File: config.mk
export PLATFORM = asap7
export DESIGN_NAME = btn_led_ctrl_flat
export DESIGN_NICKNAME = d
export VERILOG_FILES = /design/src/rtl/btn_led_ctrl_if.sv /design/src/rtl/btn_led_ctrl.sv /design/src/flat_wrapper.sv
export SDC_FILE = /design/constraint.sdc
export NUM_CORES = 1
export LEC_CHECK = 0
export ABC_AREA = 1
export ABC_CLOCK_PERIOD_IN_PS = 380
export BUFFER_PORTS_ARGS = -buffer_cell BUFx2_ASAP7_75t_R
export CORE_UTILIZATION = 57
export CORNER = TC
export DETAILED_ROUTE_END_ITERATION = 16
export GPL_TIMING_DRIVEN = 0
export PLACE_DENSITY = 0.8
export RECOVER_POWER = 50
export SETUP_SLACK_MARGIN = 15.0
export SLEW_MARGIN = 5
export SYNTH_ARGS = -nofsm -noshare
export SYNTH_HDL_FRONTEND = slang
export SYNTH_SLANG_ARGS = --single-unit
File: constraint.sdc
# times in ps, capacitances in fF
create_clock -name clk -period 380 [get_ports clk]
set_input_delay 57 -clock clk [delete_from_list [all_inputs] [get_ports clk]]
set_output_delay 57 -clock clk [all_outputs]
set_load 2 [all_outputs]
File: src/rtl/btn_led_ctrl_if.sv
// Button/LED bundle for btn_led_ctrl: raw buttons and mode in, debounced level, pulses and LEDs out.
// "release" is a reserved word in SystemVerilog, so the falling-edge pulse is carried as release_pulse.
interface btn_led_ctrl_if #(
  parameter int N = 2
);
  logic [N-1:0] btn;
  logic [N-1:0] mode;
  logic [N-1:0] stable;
  logic [N-1:0] press;
  logic [N-1:0] release_pulse;
  logic [N-1:0] led;

  modport master (
    output btn, mode,
    input  stable, press, release_pulse, led
  );

  modport slave (
    input  btn, mode,
    output stable, press, release_pulse, led
  );
endinterface

File: src/rtl/btn_led_ctrl.sv
// N-channel button synchroniser/debouncer with press/release pulses and follow/toggle LED drive.
// Optional build macro BTN_ACTIVE_LOW_EN inverts the raw buttons (0 = pressed) ahead of the synchroniser.
module btn_led_ctrl #(
  parameter  int N         = 2,
  parameter  int DB_CYCLES = 50000,
  localparam int CNT_W     = $clog2(DB_CYCLES + 1)
) (
  input logic           clk,
  input logic           rst,
  btn_led_ctrl_if.slave bus
);

  localparam logic [CNT_W-1:0] LAST = CNT_W'(DB_CYCLES - 1);

  logic [N-1:0]     btn_in;
  logic [N-1:0]     s1;
  logic [N-1:0]     s0;
  logic [CNT_W-1:0] cnt [N];
  logic [N-1:0]     stable_q;
  logic [N-1:0]     press_q;
  logic [N-1:0]     release_q;
  logic [N-1:0]     led_q;
  logic [N-1:0]     stable_nxt;
  logic [N-1:0]     rise;
  logic [N-1:0]     fall;

`ifdef BTN_ACTIVE_LOW_EN
  assign btn_in = ~bus.btn;
`else
  assign btn_in = bus.btn;
`endif

  // A channel accepts the synchronised level only on the last cycle of an unbroken differing run.
  always_comb begin
    stable_nxt = stable_q;
    for (int i = 0; i < N; i++) begin
      if ((s0[i] != stable_q[i]) && (cnt[i] == LAST)) begin
        stable_nxt[i] = s0[i];
      end
    end
    rise = stable_nxt & ~stable_q;
    fall = ~stable_nxt & stable_q;
  end

  always_ff @(posedge clk) begin
    if (rst) begin
      s1        <= '0;
      s0        <= '0;
      stable_q  <= '0;
      press_q   <= '0;
      release_q <= '0;
      led_q     <= '0;
      for (int i = 0; i < N; i++) begin
        cnt[i] <= '0;
      end
    end else begin
      s1        <= btn_in;
      s0        <= s1;
      stable_q  <= stable_nxt;
      press_q   <= rise;
      release_q <= fall;
      for (int i = 0; i < N; i++) begin
        if ((s0[i] == stable_q[i]) || (cnt[i] == LAST)) begin
          cnt[i] <= '0;
        end else begin
          cnt[i] <= cnt[i] + CNT_W'(1);
        end
        // LED tracks the post-edge stable level in follow mode; toggle mode flips only on a rise.
        if (bus.mode[i]) begin
          led_q[i] <= led_q[i] ^ rise[i];
        end else begin
          led_q[i] <= stable_nxt[i];
        end
      end
    end
  end

  assign bus.stable        = stable_q;
  assign bus.press         = press_q;
  assign bus.release_pulse = release_q;
  assign bus.led           = led_q;

endmodule
File: src/flat_wrapper.sv
// flat-port wrapper written by rule: the top's interface ports become plain ports
module btn_led_ctrl_flat 
#(
  parameter  int N         = 2,
  parameter  int DB_CYCLES = 50000,
  localparam int CNT_W     = $clog2(DB_CYCLES + 1)
)
  (clk, rst, bus_btn, bus_mode, bus_stable, bus_press, bus_release_pulse, bus_led);
  btn_led_ctrl_if #(.N(N)) bus_i ();
  input logic clk;
  input logic rst;
  input wire logic [$bits(bus_i.btn)-1:0] bus_btn;
  input wire logic [$bits(bus_i.mode)-1:0] bus_mode;
  output wire logic [$bits(bus_i.stable)-1:0] bus_stable;
  output wire logic [$bits(bus_i.press)-1:0] bus_press;
  output wire logic [$bits(bus_i.release_pulse)-1:0] bus_release_pulse;
  output wire logic [$bits(bus_i.led)-1:0] bus_led;
  assign bus_i.btn = bus_btn;
  assign bus_i.mode = bus_mode;
  assign bus_stable = bus_i.stable;
  assign bus_press = bus_i.press;
  assign bus_release_pulse = bus_i.release_pulse;
  assign bus_led = bus_i.led;
  btn_led_ctrl #(.N(N), .DB_CYCLES(DB_CYCLES)) u_core (.clk(clk), .rst(rst), .bus(bus_i));
endmodule
==> results.ini, run 1 <==
[place]
placed_area_um2 = 38.13
gp_congestion = 0.5364
portBuffers = 12
place_ws_ps = 103.9
dpl.hpwl_um = 369

[global_route]
track_usage_pct = 6.414
grt-ovfl-total = 0
grt_pass1_wl_um = 829
grt_max_degree = 14
grtUsagem4_pct = 2.150
grt.m3_usage_pct = 12.56
busiest_layer = M2
grt_pass1_vias = 2034
gr-usage-m2_pct = 14.86

[routing]
wirelength_um = 468
via_per_inst = 5.756
vias = 2072
antenna_left = 0
drt_iter0_drc = 25
drt_pre_antenna_iters = 3
routedWlPerCell_um = 1.300
drc = 0

[setup_path]
path_class = register to register
cp.arrival_ps = 351
critPathMaxFanout = 10
required_ps = 421
startpoint_type = register
critPathCaptureType = register

[status]
outcome = complete, no violations

[synthesis]
synth.avg_cell_area_um2 = 0.1254
ys.warnings.count = 1
syn_inst = 284
async_flop_share_pct = 0
ys_ff_latch = 44
synth-main-ff-cell = DFFHQNx1
synth_cell_type_count = 27
yosysSeqAreaShare_pct = 36.02
synth_top_area_share_pct = 36.02
synth_most_common_cell = NOR2x1
syn_nets = 290
syn_area_um2 = 35.62
synthTopCellsByArea = DFFHQNx1 36%, NOR2x1 11%, NAND2x1 9.3%
yosys.area.top_type = DFFHQNx1
synth_common_cells = 45 x NOR2x1, 44 x DFFHQNx1, 40 x INVx1

[floorplan]
ioPinCount = 14
start_util_pct = 60.17
design.core.area_um2 = 59.19
rows = 28
die_w_um = 9.905
die_y_um = 9.905
die_area_um2 = 98.11

[timing]
finalSetupTns_ps = 0
hold_viol_final = 0
worst_pin_slew_ps = 68.72
setup_viol = 0
min_period_ps = 309.9
fin_ws_ps = 70.09
grt_setup_unrepaired = no
clock-skew-final_ps = 6.045
final_max_slew_viol_count = 0
finalCritPeriodShare_pct = 81.56
slew_headroom_pct = 78.53
fmax_mhz = 3227

[power]
ir_worst_vdd_uv = 1665
p_leak_nw = 32.21
power_density_mw_per_mm2 = 5547
power_mw = 0.2131

[cts]
cts_hold_buf = 0
cts_max_path_buffers = 2
cts_tree = built
h-tree-depth = 2
numClockSinks = 44
cts_buffers = 5
root_buffer = BUFx2
cts_setup_buffers = 0
postCtsResizedCells = 0
clkLatencyLatePin_ps = 56
cts.clk_slew.worst_paths_ps = 41

[finish]
syn_to_final_growth_pct = 7.859
final_core_util_pct = 64.90
drive_gt1_share_pct = 21.38
fin_nets = 309
diodes = 0
final_area_um2 = 38.42

[worst_hold_path]
hold_class = input pin to register

[flow_run]
max_cap_violations = 0

-- sequential cells by signal, summed over array words and instances (netlist names) --
| name | cells |
|---|---|
| u_core.bus.led | 2 |
| u_core.bus.press | 2 |
| u_core.bus.release_pulse | 2 |
| u_core.bus.stable | 2 |
| u_core.cnt | 32 |
| u_core.s0 | 2 |
| u_core.s1 | 2 |
-- worst paths after layout --
check,startpoint,endpoint,slack (ps),cells after the start
setup reg to reg,u_core.cnt[0][0],u_core.cnt[0][15],70,8
hold / removal,bus_btn[1],u_core.s1[1],14,2
hold reg to reg,u_core.s1[0],u_core.s0[0],46,1
setup / recovery,u_core.cnt[0][0],u_core.cnt[0][15],70,8
-- report_power, final --
part | switching, mW | total, mW | internal, mW
Combinational | 0.00453 | 0.00753 | 0.00298
Clock | 0.0443 | 0.0684 | 0.0241
Sequential | 0.000717 | 0.137 | 0.136
-- kinds of logic (layout without fill, tap and decap cells) --
| kind of cell | count (synthesis) | in the layout | share of synthesized area (%) |
|---|---|---|---|
| and+or+nand+nor | 150 | 150 | 43.10 |
| buffers and inverters | 52 | 72 | 8.432 |
| DFF | 44 | 44 | 36.02 |
| AOI/OAI and AO/OA | 35 | 35 | 11.09 |
| xor gates and xnor gates | 3 | 3 | 1.351 |
-- placed cells by master, fill, tap and decap left out, types with 2 or more instances in the layout --
cell       n
XOR2x2     2
AND3x1    15
AOI21x1   14
OR3x1      7
INVx1     41
NAND2x1   40
NOR3x1     5
NOR2x2     7
DFFHQNx1  44
OR4x1      2
AO21x1     8
OAI21x1   10
NOR2x1    46
BUFx4f     3
BUFx2     20
AOI211x1   2
NAND3x1    4
NOR3x2     4
INVx2      4
AND2x2    18
-- layer usage --
| metal | wire length [um] | share of wire (%) |
|---|---|---|
| M2 | 208 | 44 |
| M3 | 222 | 47 |
| M4 | 30 | 6.4 |
| M5 | 6 | 1.3 |
| M6 | 0 | 0 |
| M7 | 0 | 0 |
-- critical path: stages (launching register included) --
cell and delay [ps]:
DFFHQNx1 67, NOR2x1 32, AND2x2 38, NAND2x1 22, NOR2x2 17, OR3x1 29, BUFx2 36, BUFx12f 34
AOI21x1 15
-- final cells by class --
class                           count  area (um^2)
Buffer                              7       0.8311
Clock buffer                        7       0.5978
Clock inverter                      1      0.07290
Fill cell                         343        20.78
Inverter                           45        2.027
Multi-Input combinational cell    188        19.55
Sequential cell                    44        12.83
Tap cell                           56        1.633
Timing Repair Buffer               12       0.8748
-- per-stage QoR --
step / instances / hold WS [ps]
finish: 360 / 13.95
floorplan: 284 / 48.34
detailed placement: 352 / 48.95
global placement: 352 / 48.72
global route: 360 / 9.459
CTS: 360 / 11.02
(Power assumes the default switching activity.)
==> run 2: changes to the inputs <==
--- a/config.mk
+++ b/config.mk
@@ -5,8 +5,8 @@
 export SDC_FILE = /design/constraint.sdc
 export NUM_CORES = 1
 export LEC_CHECK = 0
-export ABC_AREA = 1
-export ABC_CLOCK_PERIOD_IN_PS = 380
+export ABC_AREA = 0
+export ABC_CLOCK_PERIOD_IN_PS = 300
 export BUFFER_PORTS_ARGS = -buffer_cell BUFx2_ASAP7_75t_R
 export CORE_UTILIZATION = 57
 export CORNER = TC
==> constraint.sdc (replaced) <==
# times in ps, capacitances in fF
create_clock -name clk -period 300 [get_ports clk]
set_input_delay 45 -clock clk [delete_from_list [all_inputs] [get_ports clk]]
set_output_delay 45 -clock clk [all_outputs]
set_load 2 [all_outputs]
==> run 2 against run 1 <==
  * Synthesized area shrank 18%
  * Die area shrank 14%
  * Final cell count shrank 18%
  * Critical path type unchanged
  * Global-route usage is essentially flat
==> results.ini, run 2 <==
[synthesis]
synthTopCellsByArea = DFFHQNx1 44%, NAND2x1 6.3%, XOR2x2 4.4%
synth_cell_type_count = 28
async_flop_share_pct = 0
syn_nets = 216
ys.warnings.count = 1
yosysSeqAreaShare_pct = 43.89
syn_inst = 210
syn_area_um2 = 29.23
synth-main-ff-cell = DFFHQNx1
synth.avg_cell_area_um2 = 0.1392
ys_ff_latch = 44
synth_top_area_share_pct = 43.89
synth_most_common_cell = DFFHQNx1
synth_common_cells = 44 x DFFHQNx1, 21 x NAND2x1, 17 x INVx1
yosys.area.top_type = DFFHQNx1

[floorplan]
ioPinCount = 14
rows = 26
die_y_um = 9.161
die_w_um = 9.161
die_area_um2 = 83.92
design.core.area_um2 = 50.04
start_util_pct = 58.42

[global_route]
grt-ovfl-total = 0
grt_max_degree = 14
grt.m3_usage_pct = 12.14
track_usage_pct = 6.435
gr-usage-m2_pct = 14.39
busiest_layer = M2
grt_pass1_vias = 1771
grtUsagem4_pct = 2.203
grt_pass1_wl_um = 725

[finish]
layout_commonest_cell = DFFHQNx1
fin_nets = 248
regMostFlops = u_core.cnt
final_area_um2 = 33.21
layout_common_cells = 44 x DFFHQNx1, 25 x BUFx2, 21 x NAND2x1
syn_to_final_growth_pct = 13.62
drive_gt1_share_pct = 36.78
diodes = 0
largest_register_ffs = 32

[setup_path]
critPathMaxFanout = 10
regToRegEndpoint = u_core.cnt[0][13]
cp.arrival_ps = 334
endpoint = u_core.cnt[0][13]
rrSetupSlack_ps = 19
path_class = register to register
rr_worst_depth = 6
startpoint_type = register
r2r_start = u_core.cnt[0][2]
critPathCaptureType = register
required_ps = 353
crit_start = u_core.cnt[0][2]

[power]
sequentialPowerShare_pct = 67.3
power_density_mw_per_mm2 = 7774
ir_worst_vdd_uv = 1802
swShare_pct = 23.62
p_comb_share_pct = 3.4
clkPwrFrac_pct = 29.3
power_switching_mw = 0.06099
power.internal_mw = 0.1972
p_leak_nw = 31.60

[routing]
wirelength_um = 421
drt_pre_antenna_iters = 3
vias = 1868
antenna_left = 0
drc = 0
routedWlPerCell_um = 1.432
drt_iter0_drc = 16
via_per_inst = 6.354

[timing]
hold_viol_final = 0
fmax_mhz = 3556
grt_setup_unrepaired = no
worst_pin_slew_ps = 62.43
finalSetupTns_ps = 0
slew_headroom_pct = 80.49
clock-skew-final_ps = 6.868
final_max_slew_viol_count = 0
finalCritPeriodShare_pct = 93.73
fin_ws_ps = 18.80
min_period_ps = 281.2
setup_viol = 0

[worst_hold_path]
hold_class = input pin to register

[place]
gp_congestion = 0.5001
portBuffers = 12
place_ws_ps = 3.825
placed_area_um2 = 31.62
dpl.hpwl_um = 295.9

[cts]
cts.clk_slew.worst_paths_ps = 42
numClockSinks = 44
cts_tree = built
postCtsResizedCells = 0
clkLatencyLatePin_ps = 56
cts_buffers = 5
root_buffer = BUFx2
cts_max_path_buffers = 2
h-tree-depth = 2

[flow_run]
max_cap_violations = 0

[status]
outcome = complete, no violations

[run 2: cell types whose count changed in the layout (fill, tap and decap cells not counted), moves of 7 or more]
| cell | before | now |
|---|---|---|
| OA211x2 | 0 | 8 |
| AND2x2 | 18 | 10 |
| OR5x1 | 0 | 7 |
| NAND2x1 | 40 | 21 |
| NOR2x2 | 7 | 0 |
| OR4x1 | 2 | 10 |
| BUFx3 | 1 | 11 |
| NOR2x1 | 46 | 7 |
| OR2x2 | 0 | 10 |
| INVx1 | 41 | 17 |
| AOI21x1 | 14 | 2 |
[run 2: area by class of cell]
type | count | area [um^2]
well taps | 52 | 1.516
plain buffers | 8 | 0.8602
multi-input cells | 141 | 14.78
clock buffers | 5 | 0.3645
flip-flops and latches | 44 | 12.83
fillers | 272 | 16.83
clock inverters | 2 | 0.1458
inverters | 17 | 0.7436
repair buffers | 25 | 1.968
[run 2: routing by layer]
layer	vias up	routed length, um	part of all wire [%]
M7	-	0	0
M6	0	0	0
M5	0	14	3.3
M4	14	20	4.8
M3	55	203	48
M2	1009	183	43
M1	790	-	-
[run 2: cells by family (layout without fill, tap and decap cells)]
| kind of cell | count (synthesis) | in the layout | share of synthesized area (%) |
|---|---|---|---|
| flops | 44 | 44 | 43.89 |
| simple gates | 102 | 102 | 33.12 |
| compound gates | 31 | 31 | 13.12 |
| xor+xnor | 8 | 8 | 4.389 |
| buf+inv | 25 | 57 | 5.486 |
[run 2: per-stage QoR]
stage	util, %	std cells	hold WS, ps	power, mW
6_report	66.38	294	14.64	0.2582
5_1_grt	66.38	294	12.02	0.2639
4_1_cts	65.88	291	12.63	0.2598
3_5_place_dp	63.20	274	49.81	0.1893
3_3_place_gp	63.20	274	48.98	0.1892
2_1_floorplan	-	210	48.44	0.1872
[run 2: worst max-delay path, stage by stage, from the launching register on]
cell and delay (ps):
DFFHQNx1 69, OR4x1 44, OR4x1 57, OA211x2 43, BUFx6f 22, BUFx12f 20, AND2x4 19
[run 2: power by group through the flow]
stage                     Clock [mW]  Sequential (mW)  Combinational (mW)
after floorplan                    0            0.182             0.00549
after global placement             0            0.182             0.00726
after detailed placement           0            0.182             0.00736
after CTS                     0.0775            0.174             0.00857
after global routing          0.0811            0.174             0.00919
final                         0.0758            0.174             0.00878
[run 2: worst min-delay path by stage]
stage / cells after the start / startpoint / slack (ps) / to
floorplan: 1 / u_core.s1[0] / 48 / u_core.s0[0]
global placement: 1 / u_core.s1[0] / 49 / u_core.s0[0]
detailed placement: 1 / u_core.s1[0] / 50 / u_core.s0[0]
CTS: 3 / rst / 13 / u_core.bus.led[1]
global route: 3 / rst / 12 / u_core.bus.led[1]
finish: 3 / rst / 15 / u_core.bus.led[1]
[run 2: what timing repair did]
item / CTS / global route
endpoints found under the hold margin: 6 / 0
pin swaps: 3 / 0
setup endpoints to repair: 16 / 6
setup buffers: 7 / 3
hold buffers: 3 / 0
==> run 3: changes to the inputs <==
--- a/config.mk
+++ b/config.mk
@@ -8,8 +8,10 @@
 export ABC_AREA = 0
 export ABC_CLOCK_PERIOD_IN_PS = 300
 export BUFFER_PORTS_ARGS = -buffer_cell BUFx2_ASAP7_75t_R
+export CORE_ASPECT_RATIO = 2
 export CORE_UTILIZATION = 57
 export CORNER = TC
+export CTS_BUF_LIST = BUFx2_ASAP7_75t_R BUFx4_ASAP7_75t_R BUFx8_ASAP7_75t_R
 export DETAILED_ROUTE_END_ITERATION = 16
 export GPL_TIMING_DRIVEN = 0
 export PLACE_DENSITY = 0.8
==> run 3 against run 2 <==
  * Sequential power hardly changed
  * Routed wire length is 8.6% higher
  * Worst hold slack better by 1.6 ps
  * Highest routed layer unchanged
==> results.ini, run 3 (synthesis results as in run 2) <==
[flow_run]
max_cap_violations = 0

[finish]
fin_nets = 251
largest_register_ffs = 32
syn_to_final_growth_pct = 16.21
drive_gt1_share_pct = 37.30
final_core_util_pct = 67.71
layout_commonest_cell = DFFHQNx1
diodes = 0
regMostFlops = u_core.cnt
layout_common_cells = 44 x DFFHQNx1, 26 x BUFx2, 21 x NAND2x1

[global_route]
track_usage_pct = 6.975
grt-ovfl-total = 0
grt_max_degree = 13
grt_pass1_wl_um = 776
grt_pass1_vias = 1927

[cts]
root_buffer = BUFx2
h-tree-depth = 2
postCtsResizedCells = 0
cts_tree = built
cts_buffers = 5
cts_max_path_buffers = 2
clkLatencyLatePin_ps = 56
numClockSinks = 44
cts.clk_slew.worst_paths_ps = 39

[routing]
wl_m2_um = 149
vias = 1835
antenna_left = 0
drt_pre_antenna_iters = 2
m3_length_um = 273
m4WireLength_um = 14
routed.top_layer = M5
routedWlPerCell_um = 1.437
drt_iter0_drc = 20
via_per_inst = 5.770
drc = 0
wirelength_um = 457

[floorplan]
rows = 37
die_w_um = 7.063
ioPinCount = 14
design.core.area_um2 = 50.17
start_util_pct = 58.27
die_y_um = 12.13
die_area_um2 = 85.65

[timing]
clock-skew-final_ps = 6.075
fmax_mhz = 3504
grt_setup_unrepaired = yes
final_max_slew_viol_count = 0
holdWs_ps = 16.27
worst_pin_slew_ps = 61.35
finalSetupTns_ps = 0
slew_headroom_pct = 80.83
setup_viol = 0
min_period_ps = 285.4
finalCritPeriodShare_pct = 95.14
hold_viol_final = 0

[worst_hold_path]
hold_class = input pin to register

[setup_path]
cp_slowest_cell = DFFHQNx1
crit_top_cell = OR4x1
cp.arrival_ps = 341
cp_top_family = simple AND/OR/NAND/NOR gates
path_class = register to register
critPathCaptureType = register
crit_chain = OR4x1 > OR4x1 > OA211x2 > BUFx2 > BUFx12f > AND3x2
critPathBufInv = 2
critPathMaxFanout = 10
max_stage_delay_ps = 65
startpoint_type = register
required_ps = 355

[power]
p_comb_share_pct = 3.4
ir_worst_vdd_uv = 4754
power_switching_mw = 0.05804
sequentialPowerShare_pct = 68.4
p_leak_nw = 31.91
swShare_pct = 22.87
clkPwrFrac_pct = 28.1
power_density_mw_per_mm2 = 7470
power.internal_mw = 0.1957

[place]
dpl.hpwl_um = 327.5
gp_congestion = 0.5231
portBuffers = 12

[status]
outcome = complete, no violations

==> run 3: path summary, 6_finish.rpt <==
check,start,end,slack (ps),cells past startpoint
worst max-delay path,u_core.cnt[0][2],u_core.cnt[0][8],15,6
worst min-delay path,rst,u_core.bus.led[1],16,3
worst max register to register,u_core.cnt[0][2],u_core.cnt[0][8],15,6
worst min register to register,u_core.s1[0],u_core.s0[0],49,1
==> run 3: tightest hold or removal path: cells and delay by family <==
kind	cells	cell delay [ps]
AOI/OAI and AO/OA	1	10
buffers and inverters	2	36
==> run 3: layer usage <==
metal,vias to the layer above,GRT usage (%)
M1,795,-
M2,971,11.40
M3,50,16.69
M4,19,1.994
M5,0,3.340
M6,0,0
M7,-,0
==> run 3: stage by stage <==
step                std cells  power (mW)  instance area (um^2)  setup WS, ps
global route              318      0.2591                 33.97         7.060
detailed placement        296      0.1893                 32.27         4.467
finish                    318      0.2538                 33.97         14.57
floorplan                 210      0.1872                 29.23         15.91
CTS                       312      0.2547                 33.58         15.13
global placement          296      0.1892                 32.27         6.072
==> run 3: area by class of cell <==
class                   instances  area (um^2)
multi-input cells             141        14.78
flip-flops and latches         44        12.83
inverters                      17       0.7436
repair buffers                 28        2.231
fillers                       271        16.20
well taps                      74        2.158
clock inverters                 1      0.07290
clock buffers                   5       0.3645
plain buffers                   8       0.7873
==> run 3: what timing repair did <==
item	in CTS	in global routing
endpoints found under the hold margin	0	3
setup buffers	10	3
hold buffers	0	3
pin swaps	1	2
setup endpoints to repair	20	14
==> run 3: power by group through the flow <==
| stage | sequential (mW) | clock [mW] | combinational [mW] |
|---|---|---|---|
| after floorplan | 0.182 | 0 | 0.00549 |
| after global placement | 0.182 | 0 | 0.00735 |
| after detailed placement | 0.182 | 0 | 0.00743 |
| after CTS | 0.174 | 0.0727 | 0.00825 |
| after global routing | 0.174 | 0.0762 | 0.00916 |
| final | 0.174 | 0.0714 | 0.00867 |
